File: src/rtl/bf16_pkg.sv
// Shared types and constants for the bf16 add/sub arbiter slice.
package bf16_pkg;

    typedef struct packed {
        logic       sign;
        logic [7:0] exp;
        logic [6:0] mant;
    } bf16_t;

    localparam logic OP_ADD = 1'b1;
    localparam logic OP_SUB = 1'b0;

    typedef enum logic [1:0] {
        IDLE = 2'd0,
        EXEC = 2'd1,
        RESP = 2'd2
    } arb_state_t;

endpackage

File: src/rtl/bf16_addsub_arbiter_if.sv
// Request/response bundle between the two front-end lanes and the shared adder.
interface bf16_addsub_arbiter_if;
    logic [1:0]  req_valid;
    logic [1:0]  req_ready;
    logic [15:0] req_a0;
    logic [15:0] req_b0;
    logic [15:0] req_a1;
    logic [15:0] req_b1;
    logic [1:0]  req_op;
    logic [1:0]  resp_valid;
    logic [1:0]  resp_ready;
    logic [15:0] resp_data;

    modport master (
        output req_valid, req_a0, req_b0, req_a1, req_b1, req_op, resp_ready,
        input  req_ready, resp_valid, resp_data
    );

    modport slave (
        input  req_valid, req_a0, req_b0, req_a1, req_b1, req_op, resp_ready,
        output req_ready, resp_valid, resp_data
    );
endinterface

File: src/rtl/bf16_addsub_core.sv
// Combinational bf16 add/sub: magnitude ordering, alignment, normalisation, round.
module bf16_addsub_core
    import bf16_pkg::*;
(
    input  bf16_t a,
    input  bf16_t b,
    input  logic  op,
    output bf16_t result
);

    function automatic logic [6:0] round_mant(input logic [7:0] s);
        return s[7:1] + {6'b0, (s[1:0] == 2'b11)};
    endfunction

    // Left shift that puts the leading one of the difference at bit 8.
    function automatic logic [3:0] lead_shift(input logic [8:1] d);
        logic [3:0] sh;
        sh = 4'd8;
        for (int i = 1; i <= 7; i++) begin
            if (d[i]) sh = 4'(8 - i);
        end
        if (d[8]) sh = 4'd0;
        return sh;
    endfunction

    logic       swap, y_zero, sign;
    bf16_t      x, y;
    logic [9:0] sig_x, sig_y, sig_y_sh, sum, diff, norm;
    logic [7:0] ediff, exp_r;
    logic [3:0] sh;
    logic       unused_bits;

    always_comb begin
        swap     = (b[14:0] >= a[14:0]);
        x        = swap ? b : a;
        y        = swap ? a : b;
        sig_x    = {2'b01, x.mant, 1'b0};
        sig_y    = {2'b01, y.mant, 1'b0};
        ediff    = x.exp - y.exp;
        sig_y_sh = sig_y >> ediff;
        y_zero   = (y[14:0] == 15'd0);
        sum      = sig_x + sig_y_sh;
        diff     = sig_x - sig_y_sh;
        sh       = lead_shift(diff[8:1]);
        norm     = diff << sh;
        sign     = x.sign;
        exp_r    = x.exp;
        result   = x;
        if (op == OP_ADD) begin
            if (!y_zero) begin
                if (sum[9]) begin
                    sum   = sum >> 1;
                    exp_r = x.exp + 8'd1;
                end
                result = {x.sign, exp_r, round_mant(sum[7:0])};
            end
        end else begin
            sign = swap ? 1'b1 : x.sign;
            if (y_zero) begin
                result = {sign, x[14:0]};
            end else begin
                exp_r  = x.exp - {4'b0, sh};
                result = {sign, exp_r, round_mant(norm[7:0])};
            end
        end
    end

    assign unused_bits = ^{sum[8], diff[9], diff[0], norm[9:8], y.sign};

endmodule

File: src/rtl/bf16_addsub_arbiter.sv
// Round-robin sequencer sharing one bf16 add/sub core between two requesters.
module bf16_addsub_arbiter
    import bf16_pkg::*;
#(
    parameter int CNT_W = 16
) (
    input  logic                 clk,
    input  logic                 rst,
    bf16_addsub_arbiter_if.slave bus,
    output logic [CNT_W-1:0]     ops_done0,
    output logic [CNT_W-1:0]     ops_done1,
    output logic                 busy
);

    arb_state_t state, state_nx;
    logic       last_grant, gnt, gnt_p0, take, accept;
    logic [1:0] req_ready_c, resp_valid_c;
    logic       op_p0;
    bf16_t      a_p0, b_p0, core_res, res_p1;

    bf16_addsub_core u_core (
        .a      (a_p0),
        .b      (b_p0),
        .op     (op_p0),
        .result (core_res)
    );

    always_ff @(posedge clk) begin
        if (rst) state <= IDLE;
        else     state <= state_nx;
    end

    // Under contention the port that did not win last time is granted.
    always_comb begin
        state_nx     = state;
        gnt          = 1'b0;
        take         = 1'b0;
        accept       = 1'b0;
        req_ready_c  = 2'b00;
        resp_valid_c = 2'b00;
        case (state)
            IDLE: begin
                if (|bus.req_valid) begin
                    gnt              = (&bus.req_valid) ? ~last_grant : bus.req_valid[1];
                    req_ready_c[gnt] = 1'b1;
                    take             = 1'b1;
                    state_nx         = EXEC;
                end
            end
            EXEC: state_nx = RESP;
            RESP: begin
                resp_valid_c[gnt_p0] = 1'b1;
                if (bus.resp_ready[gnt_p0]) begin
                    accept   = 1'b1;
                    state_nx = IDLE;
                end
            end
            default: state_nx = IDLE;
        endcase
    end

    always_ff @(posedge clk) begin
        if (rst) begin
            last_grant <= 1'b1;
            gnt_p0     <= 1'b0;
            ops_done0  <= '0;
            ops_done1  <= '0;
        end else begin
            if (take) gnt_p0 <= gnt;
            if (accept) begin
                last_grant <= gnt_p0;
                if (gnt_p0) ops_done1 <= ops_done1 + CNT_W'(1);
                else        ops_done0 <= ops_done0 + CNT_W'(1);
            end
        end
    end

    // p0: issue registers loaded on the request handshake
    always_ff @(posedge clk) begin
        if (take) begin
            a_p0  <= gnt ? bus.req_a1 : bus.req_a0;
            b_p0  <= gnt ? bus.req_b1 : bus.req_b0;
            op_p0 <= bus.req_op[gnt];
        end
    end

    // p1: core result registered during EXEC
    always_ff @(posedge clk) begin
        if (state == EXEC) res_p1 <= core_res;
    end

    assign bus.req_ready  = req_ready_c;
    assign bus.resp_valid = resp_valid_c;
    assign bus.resp_data  = (state == RESP) ? res_p1 : 16'h0000;
    assign busy           = (state != IDLE);

endmodule

File: src/flat_wrapper.sv
// flat-port wrapper written by rule: the top's interface ports become plain ports
module bf16_addsub_arbiter_flat import bf16_pkg::*;
#(
    parameter int CNT_W = 16
)
  (clk, rst, ops_done0, ops_done1, busy, bus_req_valid, bus_req_a0, bus_req_b0, bus_req_a1, bus_req_b1, bus_req_op, bus_resp_ready, bus_req_ready, bus_resp_valid, bus_resp_data);
  bf16_addsub_arbiter_if bus_i ();
  input  logic clk;
  input  logic rst;
  output logic [CNT_W-1:0] ops_done0;
  output logic [CNT_W-1:0] ops_done1;
  output logic busy;
  input wire logic [$bits(bus_i.req_valid)-1:0] bus_req_valid;
  input wire logic [$bits(bus_i.req_a0)-1:0] bus_req_a0;
  input wire logic [$bits(bus_i.req_b0)-1:0] bus_req_b0;
  input wire logic [$bits(bus_i.req_a1)-1:0] bus_req_a1;
  input wire logic [$bits(bus_i.req_b1)-1:0] bus_req_b1;
  input wire logic [$bits(bus_i.req_op)-1:0] bus_req_op;
  input wire logic [$bits(bus_i.resp_ready)-1:0] bus_resp_ready;
  output wire logic [$bits(bus_i.req_ready)-1:0] bus_req_ready;
  output wire logic [$bits(bus_i.resp_valid)-1:0] bus_resp_valid;
  output wire logic [$bits(bus_i.resp_data)-1:0] bus_resp_data;
  assign bus_i.req_valid = bus_req_valid;
  assign bus_i.req_a0 = bus_req_a0;
  assign bus_i.req_b0 = bus_req_b0;
  assign bus_i.req_a1 = bus_req_a1;
  assign bus_i.req_b1 = bus_req_b1;
  assign bus_i.req_op = bus_req_op;
  assign bus_i.resp_ready = bus_resp_ready;
  assign bus_req_ready = bus_i.req_ready;
  assign bus_resp_valid = bus_i.resp_valid;
  assign bus_resp_data = bus_i.resp_data;
  bf16_addsub_arbiter #(.CNT_W(CNT_W)) u_core (.clk(clk), .rst(rst), .bus(bus_i), .ops_done0(ops_done0), .ops_done1(ops_done1), .busy(busy));
endmodule
File: config.mk
export PLATFORM = ihp-sg13g2
export DESIGN_NAME = bf16_addsub_arbiter_flat
export DESIGN_NICKNAME = d
export VERILOG_FILES = /design/src/rtl/bf16_pkg.sv /design/src/rtl/bf16_addsub_arbiter_if.sv /design/src/rtl/bf16_addsub_core.sv /design/src/rtl/bf16_addsub_arbiter.sv /design/src/flat_wrapper.sv
export SDC_FILE = /design/constraint.sdc
export NUM_CORES = 1
export LEC_CHECK = 0
export BUFFER_PORTS_ARGS = -buffer_cell sg13g2_buf_1
export CAP_MARGIN = 30
export CORE_ASPECT_RATIO = 1.5
export CORE_MARGIN = 20
export CORE_UTILIZATION = 50
export DETAILED_ROUTE_END_ITERATION = 10
export MAX_ROUTING_LAYER = Metal4
export PLACE_DENSITY_LB_ADDON = 0.3
export SKIP_LAST_GASP = 1
export SLEW_MARGIN = 20
export SYNTH_ARGS = -nofsm -noshare
export SYNTH_HDL_FRONTEND = slang
export SYNTH_SLANG_ARGS = --single-unit
File: constraint.sdc
create_clock -name clk -period 5.8 [get_ports clk]
set_clock_uncertainty 0.2 [all_clocks]
set_input_delay 0.29 -clock clk [delete_from_list [all_inputs] [get_ports clk]]
set_output_delay 0.29 -clock clk [all_outputs]
set_load 0.01 [all_outputs]
After elaboration in Yosys (flattened, before gate mapping)
Index checks and enable logic that the tools add are counted.

word-level totals
  register bits after elaboration = 85
  word-level logic and storage cells = 92
  output and inout bits = 53
  latch bits = 0
  memory bits (read-only) = 0
  memories = 0
  RAM bits = 0
  input port bits = 72

operators by class
  equal/unequal tests = 6
  reduce and logical (&&, ||, !) cells = 10
  div/mod/pow operators = 0
  multiply operators = 0
  bitwise gates (word level) = 2
  muxes and demuxes = 42
  shifts and indexed selects = 2
  $lt $le $gt $ge = 6
  add/sub/neg operators = 9

operator list
  kind                                                  count
  two-way mux 16 bit                                    5
  two-way mux 15 bit                                    3
  adder 16 x 1 -> 16 bit (second input constant)        2
  two-way mux 4 bit                                     8
  two-way mux 8 bit                                     4
  >= comparator 15 bit                                  1
  logical NOT 15 bit                                    1
  adder 7 x 1 -> 7 bit                                  2
  two-way mux 1 bit                                     14
  adder 9 x 10 -> 10 bit                                1
  two-way mux 2 bit                                     5
  << shifter 10 x 4 -> 8 bit                            1
  >> shifter 9 x 8 -> 10 bit                            1
  subtractor 9 x 10 -> 10 bit                           1
  adder 8 x 1 -> 8 bit (second input constant)          1
  AND reduction 2 bit                                   4
  subtractor 8 x 4 -> 8 bit                             1
  subtractor 8 bit                                      1
  equality test 2 bit (second input constant)           3
  < comparator 1 x 2 -> 1 bit (second input constant)   3
  one-hot mux 2 bit (3 select lines)                    1
  != test 2 bit (second input constant)                 2
  demux 1 bit (select 1 bit)                            2
  equality test 2 x 1 -> 1 bit (second input constant)  1
  6 further kinds                                       9

Longest topological paths before layout
Gate-level depths: netlist of the first run.

  depth in word-level cells = 18
  mapped depth = 33
  gate-level depth less buffers = 20

By module
From an unflattened synthesis of the first run, not the netlist that was laid out.

second synthesis, totals
  cell total of the unflattened synthesis = 1135
  area total of the unflattened synthesis = 15574.2 µm²

by module, submodules not included
  module               sequential area each (µm²)  area each (µm²)  instances  cells an instance
  bf16_addsub_arbiter  4164.0                      7834.6           1          374
  bf16_addsub_core     0.0                         7739.6           1          761

Worst setup path after synthesis of the first run
OpenSTA, ideal clock, no wires.

  kind = reg2reg
  start = reg u_core.b_p0[7] (netlist name)
  end = reg u_core.res_p1[6] (netlist name)
  required time = 5.482 ns
  buffers on the path = 12
  setup time = 0.118 ns
  slack = 1.767 ns
  data arrival time = 3.715 ns
  cell stages (with the launch flop) = 33
  clock period less this slack = 4.033 ns
  path through = dfrbpq_1 > buf_8 > xor2_1 > buf_2 > or2_1 > buf_8 > or4_1 > buf_4 > a221oi_1 > buf_4 > or2_1 > buf_2 > buf_8 > mux4_1 > o21ai_1 > nand3b_1 > a22oi_1 > buf_2 > a21oi_2 > or4_1 > buf_8 > a221oi_1 > o21ai_1 > buf_2 > a221oi_1 > buf_2 > and2_1 > buf_4 > mux4_1 > nor4_2 > a221oi_1 > o21ai_1 > mux2_1

on the way
  word-level cells in the longest chain between the ends = 18
  elaborated cells on any way between the ends = 27
  classes of those cells = add/sub (5); order compare (1); eq/ne (2); shift (2); mux (16); reduce/logical (1)

RTL lines
  what                                                      RTL line                                        source
  start: declaration                                        bf16_addsub_arbiter.sv:19                       bf16_t a_p0, b_p0, core_res, res_p1;
  start signal: assignment                                  bf16_addsub_arbiter.sv:82                       b_p0 <= gnt ? bus.req_b1 : bus.req_b0;
  >= comparator 15 bit                                      bf16_addsub_core.sv:34                          swap = (b[14:0] >= a[14:0]);
  two-way mux 16 bit or two-way mux 15 bit (tied branches)  bf16_addsub_core.sv:35, bf16_addsub_core.sv:36
  subtractor 8 bit                                          bf16_addsub_core.sv:39                          ediff = x.exp - y.exp;
  >> shifter 9 x 8 -> 10 bit                                bf16_addsub_core.sv:40                          sig_y_sh = sig_y >> ediff;
  subtractor 9 x 10 -> 10 bit                               bf16_addsub_core.sv:43                          diff = sig_x - sig_y_sh;
  two-way mux 4 bit (7 in a row)                            bf16_addsub_core.sv:20                          if (d[i]) sh = 4'(8 - i);
  two-way mux 4 bit                                         bf16_addsub_core.sv:22                          if (d[8]) sh = 4'd0;
  << shifter 10 x 4 -> 8 bit                                bf16_addsub_core.sv:45                          norm = diff << sh;
  equality test 2 bit                                       bf16_addsub_core.sv:12                          return s[7:1] + {6'b0, (s[1:0] == 2'b11)};
  adder 7 x 1 -> 7 bit                                      bf16_addsub_core.sv:12
  two-way mux 15 bit                                        bf16_addsub_core.sv:59                          if (y_zero) begin
  two-way mux 16 bit (*)                                    bf16_addsub_core.sv:49                          if (op == OP_ADD) begin
  end signal: assignment                                    bf16_addsub_arbiter.sv:89                       if (state == EXEC) res_p1 <= core_res;
  end: declaration                                          bf16_addsub_arbiter.sv:19

Mark *: on every way between the ends. The rest lies on a longest branch, timed or not. The select of a mux whose other input is x is not followed.
A chain may end at the register's enable or synchronous reset.

Worst setup path after layout of the first run
  start = reg u_core.a_p0[14] (netlist name)
  end = reg u_core.res_p1[13] (netlist name)

on the way
  word-level cells in the longest chain between the ends = 16
  elaborated cells on any way between the ends = 22
  classes of those cells = add/sub (5); order compare (1); shift (1); mux (14); reduce/logical (1)

RTL lines
  what                                                      RTL line                                        source
  start: declaration                                        bf16_addsub_arbiter.sv:19
  start signal: assignment                                  bf16_addsub_arbiter.sv:81                       a_p0 <= gnt ? bus.req_a1 : bus.req_a0;
  >= comparator 15 bit                                      bf16_addsub_core.sv:34
  two-way mux 16 bit or two-way mux 15 bit (tied branches)  bf16_addsub_core.sv:35, bf16_addsub_core.sv:36
  subtractor 8 bit                                          bf16_addsub_core.sv:39
  >> shifter 9 x 8 -> 10 bit                                bf16_addsub_core.sv:40
  subtractor 9 x 10 -> 10 bit                               bf16_addsub_core.sv:43
  two-way mux 4 bit (7 in a row)                            bf16_addsub_core.sv:20
  two-way mux 4 bit                                         bf16_addsub_core.sv:22
  subtractor 8 x 4 -> 8 bit                                 bf16_addsub_core.sv:62                          exp_r = x.exp - {4'b0, sh};
  two-way mux 15 bit                                        bf16_addsub_core.sv:59
  two-way mux 16 bit (*)                                    bf16_addsub_core.sv:49

Mark *: on every way between the ends. The rest lies on a longest branch, timed or not.

==> results of run 1 <==
## per-stage QoR
step           setup WS, ns  instances
2_1_floorplan          1.77       1238
3_3_place_gp          0.880       1313
3_5_place_dp          0.705       1313
4_1_cts               0.677       1348
5_1_grt               0.242       1349
6_report              0.590       1349
## cells in the final DEF (no fill, tap or decap), types with 7 or more instances in the layout
cell type        n
a221oi_1        28
buf_16          16
nand4_1         14
dlygate4sd3_1    8
or3_1            8
or2_1           13
nand2b_1        30
or4_1            8
mux4_1           7
and2_1          55
nand3_1         46
nor2_1         128
dfrbpq_1        85
o21ai_1        102
inv_1           54
nand3b_1        10
a21o_1          27
xnor2_1         45
nor3_1          26
tiehi           85
mux2_1          36
nand2_1         91
a21oi_1        107
a22oi_1         26
and3_1          17
nor4_1          15
nor2b_1         21
buf_1          193
xor2_1          25
## metal layers
metal	wire length, um	part of all wire (%)
Metal4	3080	9.3
Metal5	0	0
Metal2	16900	51
Metal3	13200	40
## worst min-delay path by stage
stage	end	slack [ns]
after floorplan	u_core.res_p1[8]	0.06
after global placement	u_core.res_p1[8]	0.07
after detailed placement	u_core.res_p1[9]	0.08
after CTS	u_core.a_p0[1]	0.0001
after global routing	u_core.b_p0[9]	0.006
final	u_core.b_p0[9]	0.02
## power by group through the flow
stage	sequential (uW)	combinational (uW)	clock (uW)
global route	1000	2440	647
finish	992	2210	613
CTS	993	2170	624
detailed placement	999	2160	0
global placement	996	2130	0
floorplan	953	1850	0
## critical path, stage by stage (launching register included)
cell and delay (ns):
dfrbpq_1 0.25, xnor2_1 0.14, nand3b_1 0.25, or4_1 0.31
a221oi_1 0.31, or2_1 0.28, buf_1 0.27, mux4_1 0.30
and3_1 0.11, or2_1 0.11, a22oi_1 0.23, a21oi_2 0.14
or4_1 0.27, buf_1 0.15, a221oi_1 0.17, o21ai_1 0.16
a221oi_1 0.38, nand3_1 0.19, nand2b_1 0.25, a21oi_2 0.12
o21ai_1 0.20, mux2_1 0.18, a21o_1 0.11
## what timing repair did
item | CTS | global route
endpoints found under the hold margin | 8 | 1
setup endpoints to repair | 0 | 0
hold buffers | 7 | 1
## cell families after synthesis
logic type,after synthesis,synth area share (%)
and+or+nand+nor,497,29.6
AOI/OAI and AO/OA,296,20.2
muxes,43,6.16
buffers and inverters,162,9.31
xor gates and xnor gates,70,6.81
other,1,0.0486
DFF,85,27.9
## layout make-up
class,instances,area share [%]
Clock buffer,17,4.48
Timing Repair Buffer,201,9.15
Sequential cell,85,24.9
Multi-Input combinational cell,906,56.0
Inverter,44,1.44
Clock inverter,11,0.358
Tie cell,85,3.69
## flip-flops by register name, indices dropped and copies added, names as in the netlist
register / flops
u_core.b_p0: 16
u_core.gnt_p0: 1
u_core.res_p1: 16
u_core.ops_done0: 16
u_core.state: 2
u_core.op_p0: 1
u_core.a_p0: 16
u_core.ops_done1: 16
u_core.last_grant: 1
==> flow_metrics.env, run 1 <==
export IMPL_cp_arrival_ns=5.19
export IMPL_first_iter_violations=641
export IMPL_crit_start="u_core.a_p0[14]"
export IMPL_holdPathStages=3
export IMPL_critPathLaunchType="register"
export IMPL_finalCriticalPeriod_ns=5.21
export IMPL_antennaDiodeCount=0
export IMPL_cts_setup_buffers=0
export IMPL_drive_gt1_share_pct=2.67
export IMPL_synth_top_cell_area_share_pct=27.9
export IMPL_multi_input_area_um2=9370
export IMPL_ys_warnings_count=1
export IMPL_ant_nets=0
export IMPL_rsz0062_at_grt="no"
export IMPL_gr_usage_metal4_pct=0.725
export IMPL_pin_count=125
export IMPL_first_global_vias=7856
export IMPL_cp_required_ns=5.78
export IMPL_synth_seq_cells=85
export IMPL_maxSlewHeadroom_pct=80.2
export IMPL_timing_fmax_ghz=0.192
export IMPL_rows=55
export IMPL_syn_area_um2=14900
export IMPL_p_clk_share_pct=16.1
export IMPL_ys_seq_area_share_pct=27.9
export IMPL_seqCellArea_um2=4160
export IMPL_post_route_period_util_pct=89.8
export IMPL_synth_top_area_cell="dfrbpq_1"
export IMPL_placed_area_um2=15800
export IMPL_grtUsageTotal_pct=13.6
export IMPL_timing_rr_start="u_core.a_p0[14]"
export IMPL_powerDensity_nw_per_um2=228
export IMPL_layout_nets=1412
export IMPL_synth_distinct_cells=39
export IMPL_nWellTaps=0
export IMPL_wl_per_cell_um=24.6
export IMPL_cts_tree="done"
export IMPL_coreArea_um2=29200
export IMPL_cts_sinks=85
export IMPL_syn_to_final_growth_pct=12.1
export IMPL_cts_buffers=17
export IMPL_p_sw_uw=1650
export IMPL_hold_class="input port to register"
export IMPL_worstPathMaxFanout=8
export IMPL_dpl_hpwl_um=27300
export IMPL_power_frac_comb_pct=57.9
export IMPL_total_power_uw=3810
export IMPL_antenna_found_initial=0
export IMPL_grt_pass1_wl_um=51700
export IMPL_end_kind="register"
export IMPL_cts_buffer_depth=2
export IMPL_ir_drop_mv=11.8
export IMPL_drv_cap=0
export IMPL_dr_pass1_iters=5
export IMPL_insertion_delay_ns=0.29
export IMPL_final_hold_viol_count=0
export IMPL_cts_resized=0
export IMPL_design_area_um2=16700
export IMPL_htree_num_levels=4
export IMPL_power_switching_share_pct=43.3
export IMPL_vias=8556
export IMPL_status="finished, violations left"
export IMPL_synth_area_top_cells="dfrbpq_1 28%, a21oi_1 6.5%, nor2_1 6.2%, o21ai_1 6.2%, nand2_1 4.4%"
export IMPL_drc=0
export IMPL_place_gp_congestion=0.720
export IMPL_grt_max_degree=17
export IMPL_worst_setup_path_type="register to register"
export IMPL_ys_top_cells_by_count="128 x nor2_1, 107 x a21oi_1, 102 x o21ai_1"
export IMPL_setup_tns_ns=0
export IMPL_p_int_uw=2160
export IMPL_r2r_end="u_core.res_p1[13]"
export IMPL_dieArea_um2=45600
export IMPL_gr_usage_metal2_pct=27.3
export IMPL_syn_area_per_cell_um2=12.9
export IMPL_portBuffers=124
export IMPL_die_y_um=252
export IMPL_cts_root_buf="buf_8"
export IMPL_drt_total_wl_um=33200
export IMPL_syn_inst=1154
export IMPL_ff2ff_path_depth=22
export IMPL_r2r_slack_ns=0.59
export IMPL_worstMarginPinSlew_ns=0.497
export IMPL_maxSlewViolCount=0
export IMPL_die_w_um=181
export IMPL_crit_end="u_core.res_p1[13]"
export IMPL_timing_hold_ws_ns=0.0164
export IMPL_busiest_layer="Metal2"
export IMPL_via_per_inst=6.34
export IMPL_setup_violations=0
export IMPL_p_seq_share_pct=26.0
export IMPL_fillerInstances=1688
export IMPL_violations="max-fanout violations"
export IMPL_floorplan_initialDensity_pct=51.1
export IMPL_grt_util_metal3_pct=13.0
export IMPL_drv_fanout=1
export IMPL_hold_start="bus_req_b0[9]"
export IMPL_post_route_util_pct=57.2
export IMPL_grt_ovfl_total=0
export IMPL_synth_ff_type="dfrbpq_1"
export IMPL_yosysMostFrequentCell="nor2_1"
export IMPL_p_leak_uw=0.850
export IMPL_cts_reportedPaths_clkPinSlew_ns=0.03
Power figures use the tool's default switching activity.
==> inputs of run 2 (changes only) <==
--- a/config.mk
+++ b/config.mk
@@ -8,7 +8,6 @@
 export BUFFER_PORTS_ARGS = -buffer_cell sg13g2_buf_1
 export CAP_MARGIN = 30
 export CORE_ASPECT_RATIO = 1.5
-export CORE_MARGIN = 20
 export CORE_UTILIZATION = 50
 export DETAILED_ROUTE_END_ITERATION = 10
 export MAX_ROUTING_LAYER = Metal4
==> constraint.sdc (replaced) <==
create_clock -name clk -period 4.7 [get_ports clk]
set_clock_uncertainty 0.2 [all_clocks]
set_input_delay 0.235 -clock clk [delete_from_list [all_inputs] [get_ports clk]]
set_output_delay 0.235 -clock clk [all_outputs]
set_load 0.01 [all_outputs]
==> flow_metrics.env, run 2 (synthesized netlist as in run 1, its figures left out) <==
export IMPL_status="finished, violations left"
export IMPL_violations="max-fanout violations"
export IMPL_via_per_inst=6.27
export IMPL_vias=8917
export IMPL_drv_fanout=1
export IMPL_hold_class="input port to register"
export IMPL_maxSlewViolCount=0
export IMPL_setup_tns_ns=0
export IMPL_r2r_end="u_core.res_p1[13]"
export IMPL_insertion_delay_ns=0.29
export IMPL_final_hold_viol_count=0
export IMPL_slowest_stage="a221oi_1"
export IMPL_holdPathStages=4
export IMPL_rows=55
export IMPL_ff2ff_path_depth=26
export IMPL_cts_buffers=17
export IMPL_grt_pass1_wl_um=54000
export IMPL_seqCellArea_um2=4160
export IMPL_p_int_uw=2770
export IMPL_p_sw_uw=2060
export IMPL_p_seq_share_pct=25.4
export IMPL_p_clk_share_pct=15.7
export IMPL_grt_max_degree=17
export IMPL_end_kind="register"
export IMPL_timing_rr_start="u_core.b_p0[8]"
export IMPL_worstMarginPinSlew_ns=0.426
export IMPL_first_iter_violations=770
export IMPL_p_leak_uw=0.818
export IMPL_drt_total_wl_um=34200
export IMPL_setup_violations=0
export IMPL_dr_pass1_iters=5
export IMPL_cp_top_family="compound AO/OA/AOI/OAI gates"
export IMPL_post_route_period_util_pct=94.2
export IMPL_cp_buffers_inverters=6
export IMPL_syn_to_final_growth_pct=18.1
export IMPL_rsz0062_at_grt="yes"
export IMPL_drv_cap=0
export IMPL_grtUsageTotal_pct=14.7
export IMPL_first_global_vias=8342
export IMPL_wl_per_cell_um=24.1
export IMPL_setup_slack_ns=0.273
export IMPL_cts_root_buf="buf_8"
export IMPL_die_y_um=247
export IMPL_maxSlewHeadroom_pct=83.0
export IMPL_htree_num_levels=4
export IMPL_grt_ovfl_total=0
export IMPL_cp_arrival_ns=4.41
export IMPL_finalCriticalPeriod_ns=4.43
export IMPL_whs_endpoint="u_core.a_p0[4]"
export IMPL_cts_sinks=85
export IMPL_placed_area_um2=15900
export IMPL_powerDensity_nw_per_um2=274
export IMPL_fillerInstances=1595
export IMPL_timing_fmax_ghz=0.226
export IMPL_mostFrequentLayoutCells="219 x buf_1, 127 x nor2_1, 107 x a21oi_1"
export IMPL_cpPeakStageDelay_ns=0.23
export IMPL_layout_cells_non_filler=1422
export IMPL_worstPathMaxFanout=7
export IMPL_place_gp_congestion=0.731
export IMPL_r2r_slack_ns=0.27
export IMPL_multi_input_area_um2=9380
export IMPL_nWellTaps=0
export IMPL_cts_reportedPaths_clkPinSlew_ns=0.03
export IMPL_post_route_util_pct=60.3
export IMPL_die_w_um=176
export IMPL_drc=0
export IMPL_antenna_found_initial=0
export IMPL_drive_gt1_share_pct=3.59
export IMPL_dpl_hpwl_um=27000
export IMPL_ir_drop_mv=13.2
export IMPL_ant_nets=0
export IMPL_dieArea_um2=43400
export IMPL_layout_commonest_cell="buf_1"
export IMPL_antennaDiodeCount=0
export IMPL_cts_tree="done"
export IMPL_power_switching_share_pct=42.6
export IMPL_portBuffers=124
export IMPL_worst_path_most_repeated_cell="o21ai_1"
export IMPL_cts_buffer_depth=2
export IMPL_power_frac_comb_pct=58.9
export IMPL_floorplan_initialDensity_pct=51.1
export IMPL_cp_required_ns=4.68
export IMPL_design_area_um2=17600
export IMPL_dp_slack_ns=0.0551
export IMPL_coreArea_um2=29200
export IMPL_layout_nets=1485
export IMPL_hold_start="bus_req_a1[4]"
export IMPL_critPathLaunchType="register"
export IMPL_pin_count=125
export IMPL_dp_cells=1328
export IMPL_worst_setup_path_type="register to register"
[run 2: worst max path at each step]
stage,to,cells after the start,startpoint,slack [ns]
3_5_place_dp,u_core.res_p1[13],23,u_core.b_p0[7],0.06
2_1_floorplan,u_core.res_p1[6],32,u_core.b_p0[7],0.67
3_3_place_gp,u_core.res_p1[13],23,u_core.b_p0[7],0.15
4_1_cts,u_core.res_p1[13],23,u_core.b_p0[7],0.05
5_1_grt,u_core.res_p1[13],25,u_core.b_p0[7],-0.04
6_report,u_core.res_p1[13],26,u_core.b_p0[8],0.27
[run 2: area by class of cell]
type                            instances  share of cell area, %
Timing Repair Buffer                  274                   13.8
Clock buffer                           17                   4.25
Tie cell                               85                   3.50
Multi-Input combinational cell        906                   53.2
Sequential cell                        85                   23.6
Clock inverter                         11                  0.339
Inverter                               44                   1.37
[run 2: stage by stage]
step	hold slack, ns	power [uW]
global placement	0.0743	3880
floorplan	0.0614	3450
finish	0.0110	4830
detailed placement	0.0782	3910
global route	0.0143	5160
CTS	0.00278	4720
[run 2: per-layer routing]
| metal | GRT usage [%] | wire length [um] | up-vias |
|---|---|---|---|
| Metal5 | - | 0 | - |
| Metal1 | - | - | 4492 |
| Metal2 | 29.5 | 18100 | 4007 |
| Metal3 | 14.2 | 13100 | 418 |
| Metal4 | 0.501 | 2970 | 0 |
[run 2: worst register-to-register path, stage delays in order (launching register included)]
cell and delay [ns]:
dfrbpq_1 0.22, nand2b_2 0.15, a21o_1 0.18, a221oi_1 0.21, o21ai_1 0.17, buf_1 0.12, buf_1 0.09, o21ai_1 0.21
nand3_1 0.14, buf_4 0.11, a221oi_1 0.23, or2_1 0.14, a22oi_1 0.13, buf_2 0.13, or2_1 0.19, a221oi_1 0.17
buf_2 0.12, a21oi_1 0.11, nand3b_1 0.14, a22oi_1 0.20, a21oi_1 0.17, a21oi_2 0.13, o21ai_1 0.11, o21ai_1 0.15
buf_8 0.12, mux2_1 0.15, a21o_1 0.12
[run 2: timing repair]
action / 4_1_cts / 5_1_grt
setup buffers: 0 / 22
endpoints found under the setup margin: 0 / 15
hold buffers: 44 / 0
hold endpoints to repair: 28 / 0
resized for setup: 0 / 5
[run 2: power by group through the flow]
stage	registers [uW]	logic (uW)	clock network, uW
floorplan	1180	2280	0
global placement	1230	2650	0
detailed placement	1240	2670	0
CTS	1230	2720	774
global route	1240	3120	802
finish	1230	2850	759
==> inputs of run 3 (changes only) <==
--- a/config.mk
+++ b/config.mk
@@ -5,11 +5,12 @@
 export SDC_FILE = /design/constraint.sdc
 export NUM_CORES = 1
 export LEC_CHECK = 0
-export BUFFER_PORTS_ARGS = -buffer_cell sg13g2_buf_1
 export CAP_MARGIN = 30
 export CORE_ASPECT_RATIO = 1.5
 export CORE_UTILIZATION = 50
+export CTS_BUF_LIST = sg13g2_buf_2
 export DETAILED_ROUTE_END_ITERATION = 10
+export DONT_BUFFER_PORTS = 1
 export MAX_ROUTING_LAYER = Metal4
 export PLACE_DENSITY_LB_ADDON = 0.3
 export SKIP_LAST_GASP = 1
==> flow_metrics.env, run 3 (synthesized netlist as in run 1, its figures left out) <==
export IMPL_cts_root_buf="buf_2"
export IMPL_dpl_hpwl_um=26500
export IMPL_worstMarginPinSlew_ns=0.433
export IMPL_whs_endpoint="u_core.state[0]"
export IMPL_total_power_uw=4350
export IMPL_insertion_delay_ns=0.33
export IMPL_ant_nets=0
export IMPL_cp_arrival_ns=4.53
export IMPL_setup_tns_ns=0
export IMPL_die_w_um=176
export IMPL_cts_reportedPaths_clkPinSlew_ns=0.08
export IMPL_grt_ovfl_total=0
export IMPL_antennaDiodeCount=0
export IMPL_syn_to_final_growth_pct=11.7
export IMPL_cp_required_ns=4.72
export IMPL_wl_per_cell_um=25.7
export IMPL_drv_fanout=1
export IMPL_timing_fmax_ghz=0.222
export IMPL_critPathLaunchType="register"
export IMPL_p_leak_uw=0.858
export IMPL_layout_nets=1399
export IMPL_ir_drop_mv=5.69
export IMPL_place_gp_congestion=0.714
export IMPL_layout_commonest_cell="nor2_1"
export IMPL_post_route_period_util_pct=96.0
export IMPL_maxSlewViolCount=0
export IMPL_dieArea_um2=43400
export IMPL_htree_num_levels=4
export IMPL_cts_sinks=85
export IMPL_status="finished, violations left"
export IMPL_setup_slack_ns=0.189
export IMPL_floorplan_initialDensity_pct=51.1
export IMPL_antenna_found_initial=0
export IMPL_worst_setup_path_type="register to register"
export IMPL_mostFrequentLayoutCells="127 x nor2_1, 110 x buf_1, 107 x a21oi_1"
export IMPL_end_kind="register"
export IMPL_portBuffers=0
export IMPL_setup_violations=0
export IMPL_grt_max_degree=37
export IMPL_slowest_stage="dfrbpq_1"
export IMPL_finalCriticalPeriod_ns=4.51
export IMPL_drive_gt1_share_pct=3.82
export IMPL_cts_buffer_depth=2
export IMPL_powerDensity_nw_per_um2=261
export IMPL_worst_path_most_repeated_cell="buf_1"
export IMPL_hold_start="bus_req_valid[1]"
export IMPL_rows=55
export IMPL_nWellTaps=0
export IMPL_vias=8696
export IMPL_holdPathStages=2
export IMPL_drt_total_wl_um=34400
export IMPL_ff2ff_path_depth=25
export IMPL_cpPeakStageDelay_ns=0.26
export IMPL_cp_buffers_inverters=5
export IMPL_final_hold_viol_count=0
export IMPL_cp_top_family="compound AO/OA/AOI/OAI gates"
export IMPL_drc=0
export IMPL_first_global_vias=8025
export IMPL_cts_buffers=17
export IMPL_maxSlewHeadroom_pct=82.7
export IMPL_r2r_end="u_core.res_p1[5]"
export IMPL_die_y_um=247
export IMPL_grtUsageTotal_pct=14.5
export IMPL_worstPathMaxFanout=7
export IMPL_coreArea_um2=29200
export IMPL_grt_pass1_wl_um=53500
export IMPL_r2r_slack_ns=0.19
export IMPL_drv_cap=0
export IMPL_dr_pass1_iters=5
export IMPL_via_per_inst=6.51
export IMPL_cts_tree="done"
export IMPL_timing_rr_start="u_core.b_p0[8]"
export IMPL_hold_class="input port to register"
export IMPL_violations="max-fanout violations"
export IMPL_pin_count=125
export IMPL_rsz0062_at_grt="yes"
export IMPL_dp_slack_ns=-0.00175
export IMPL_first_iter_violations=669
==> run 3: how the worst max path moves through the flow <==
stage,start,to,slack [ns],cells past startpoint
after floorplan,u_core.b_p0[7],u_core.res_p1[6],0.67,32
after global placement,u_core.b_p0[7],u_core.res_p1[13],0.10,22
after detailed placement,u_core.b_p0[7],u_core.res_p1[13],-0.002,22
after CTS,u_core.b_p0[7],u_core.res_p1[5],0.02,24
after global routing,u_core.b_p0[8],u_core.res_p1[5],-0.12,25
final,u_core.b_p0[8],u_core.res_p1[5],0.19,25
==> run 3: through the flow <==
step                      util [%]  std cells  instance area [um2]  hold slack [ns]
after floorplan                  -       1238                15500           0.0614
after global placement        51.3       1203                15000           0.0727
after detailed placement      51.3       1203                15000           0.0781
after CTS                     56.0       1302                16400          0.00390
after global routing          57.0       1336                16700          0.00555
final                         57.0       1336                16700           0.0194
==> run 3: area by class of cell <==
cell class,count,area [um2]
Fill cell,1658,12600
Multi-Input combinational cell,906,9400
Sequential cell,85,4160
Timing Repair Buffer,188,2030
Tie cell,85,617
Inverter,44,241
Clock buffer,17,154
Clock inverter,11,59.9
==> run 3: routing by layer <==
layer	part of all wire, %	wire, um	GRT usage [%]	vias up
Metal1	-	-	-	4312
Metal2	52	17900	29.0	3928
Metal3	38	13100	13.6	456
Metal4	9.8	3370	0.962	0
Metal5	0	0	-	-
==> run 3: where the power goes <==
part	total, uW	internal, uW	switching (uW)
combinational	2890	1140	1750
sequential	1220	1130	85.7
clock	244	77.7	166
==> run 3: what timing repair did <==
action | in CTS | in global routing
gates resized for setup | 0 | 7
pin swaps | 1 | 15
setup buffers | 1 | 28
endpoints found under the setup margin | 3 | 15
hold buffers | 70 | 0
endpoints found under the hold margin | 69 | 0
cloned | 0 | 0
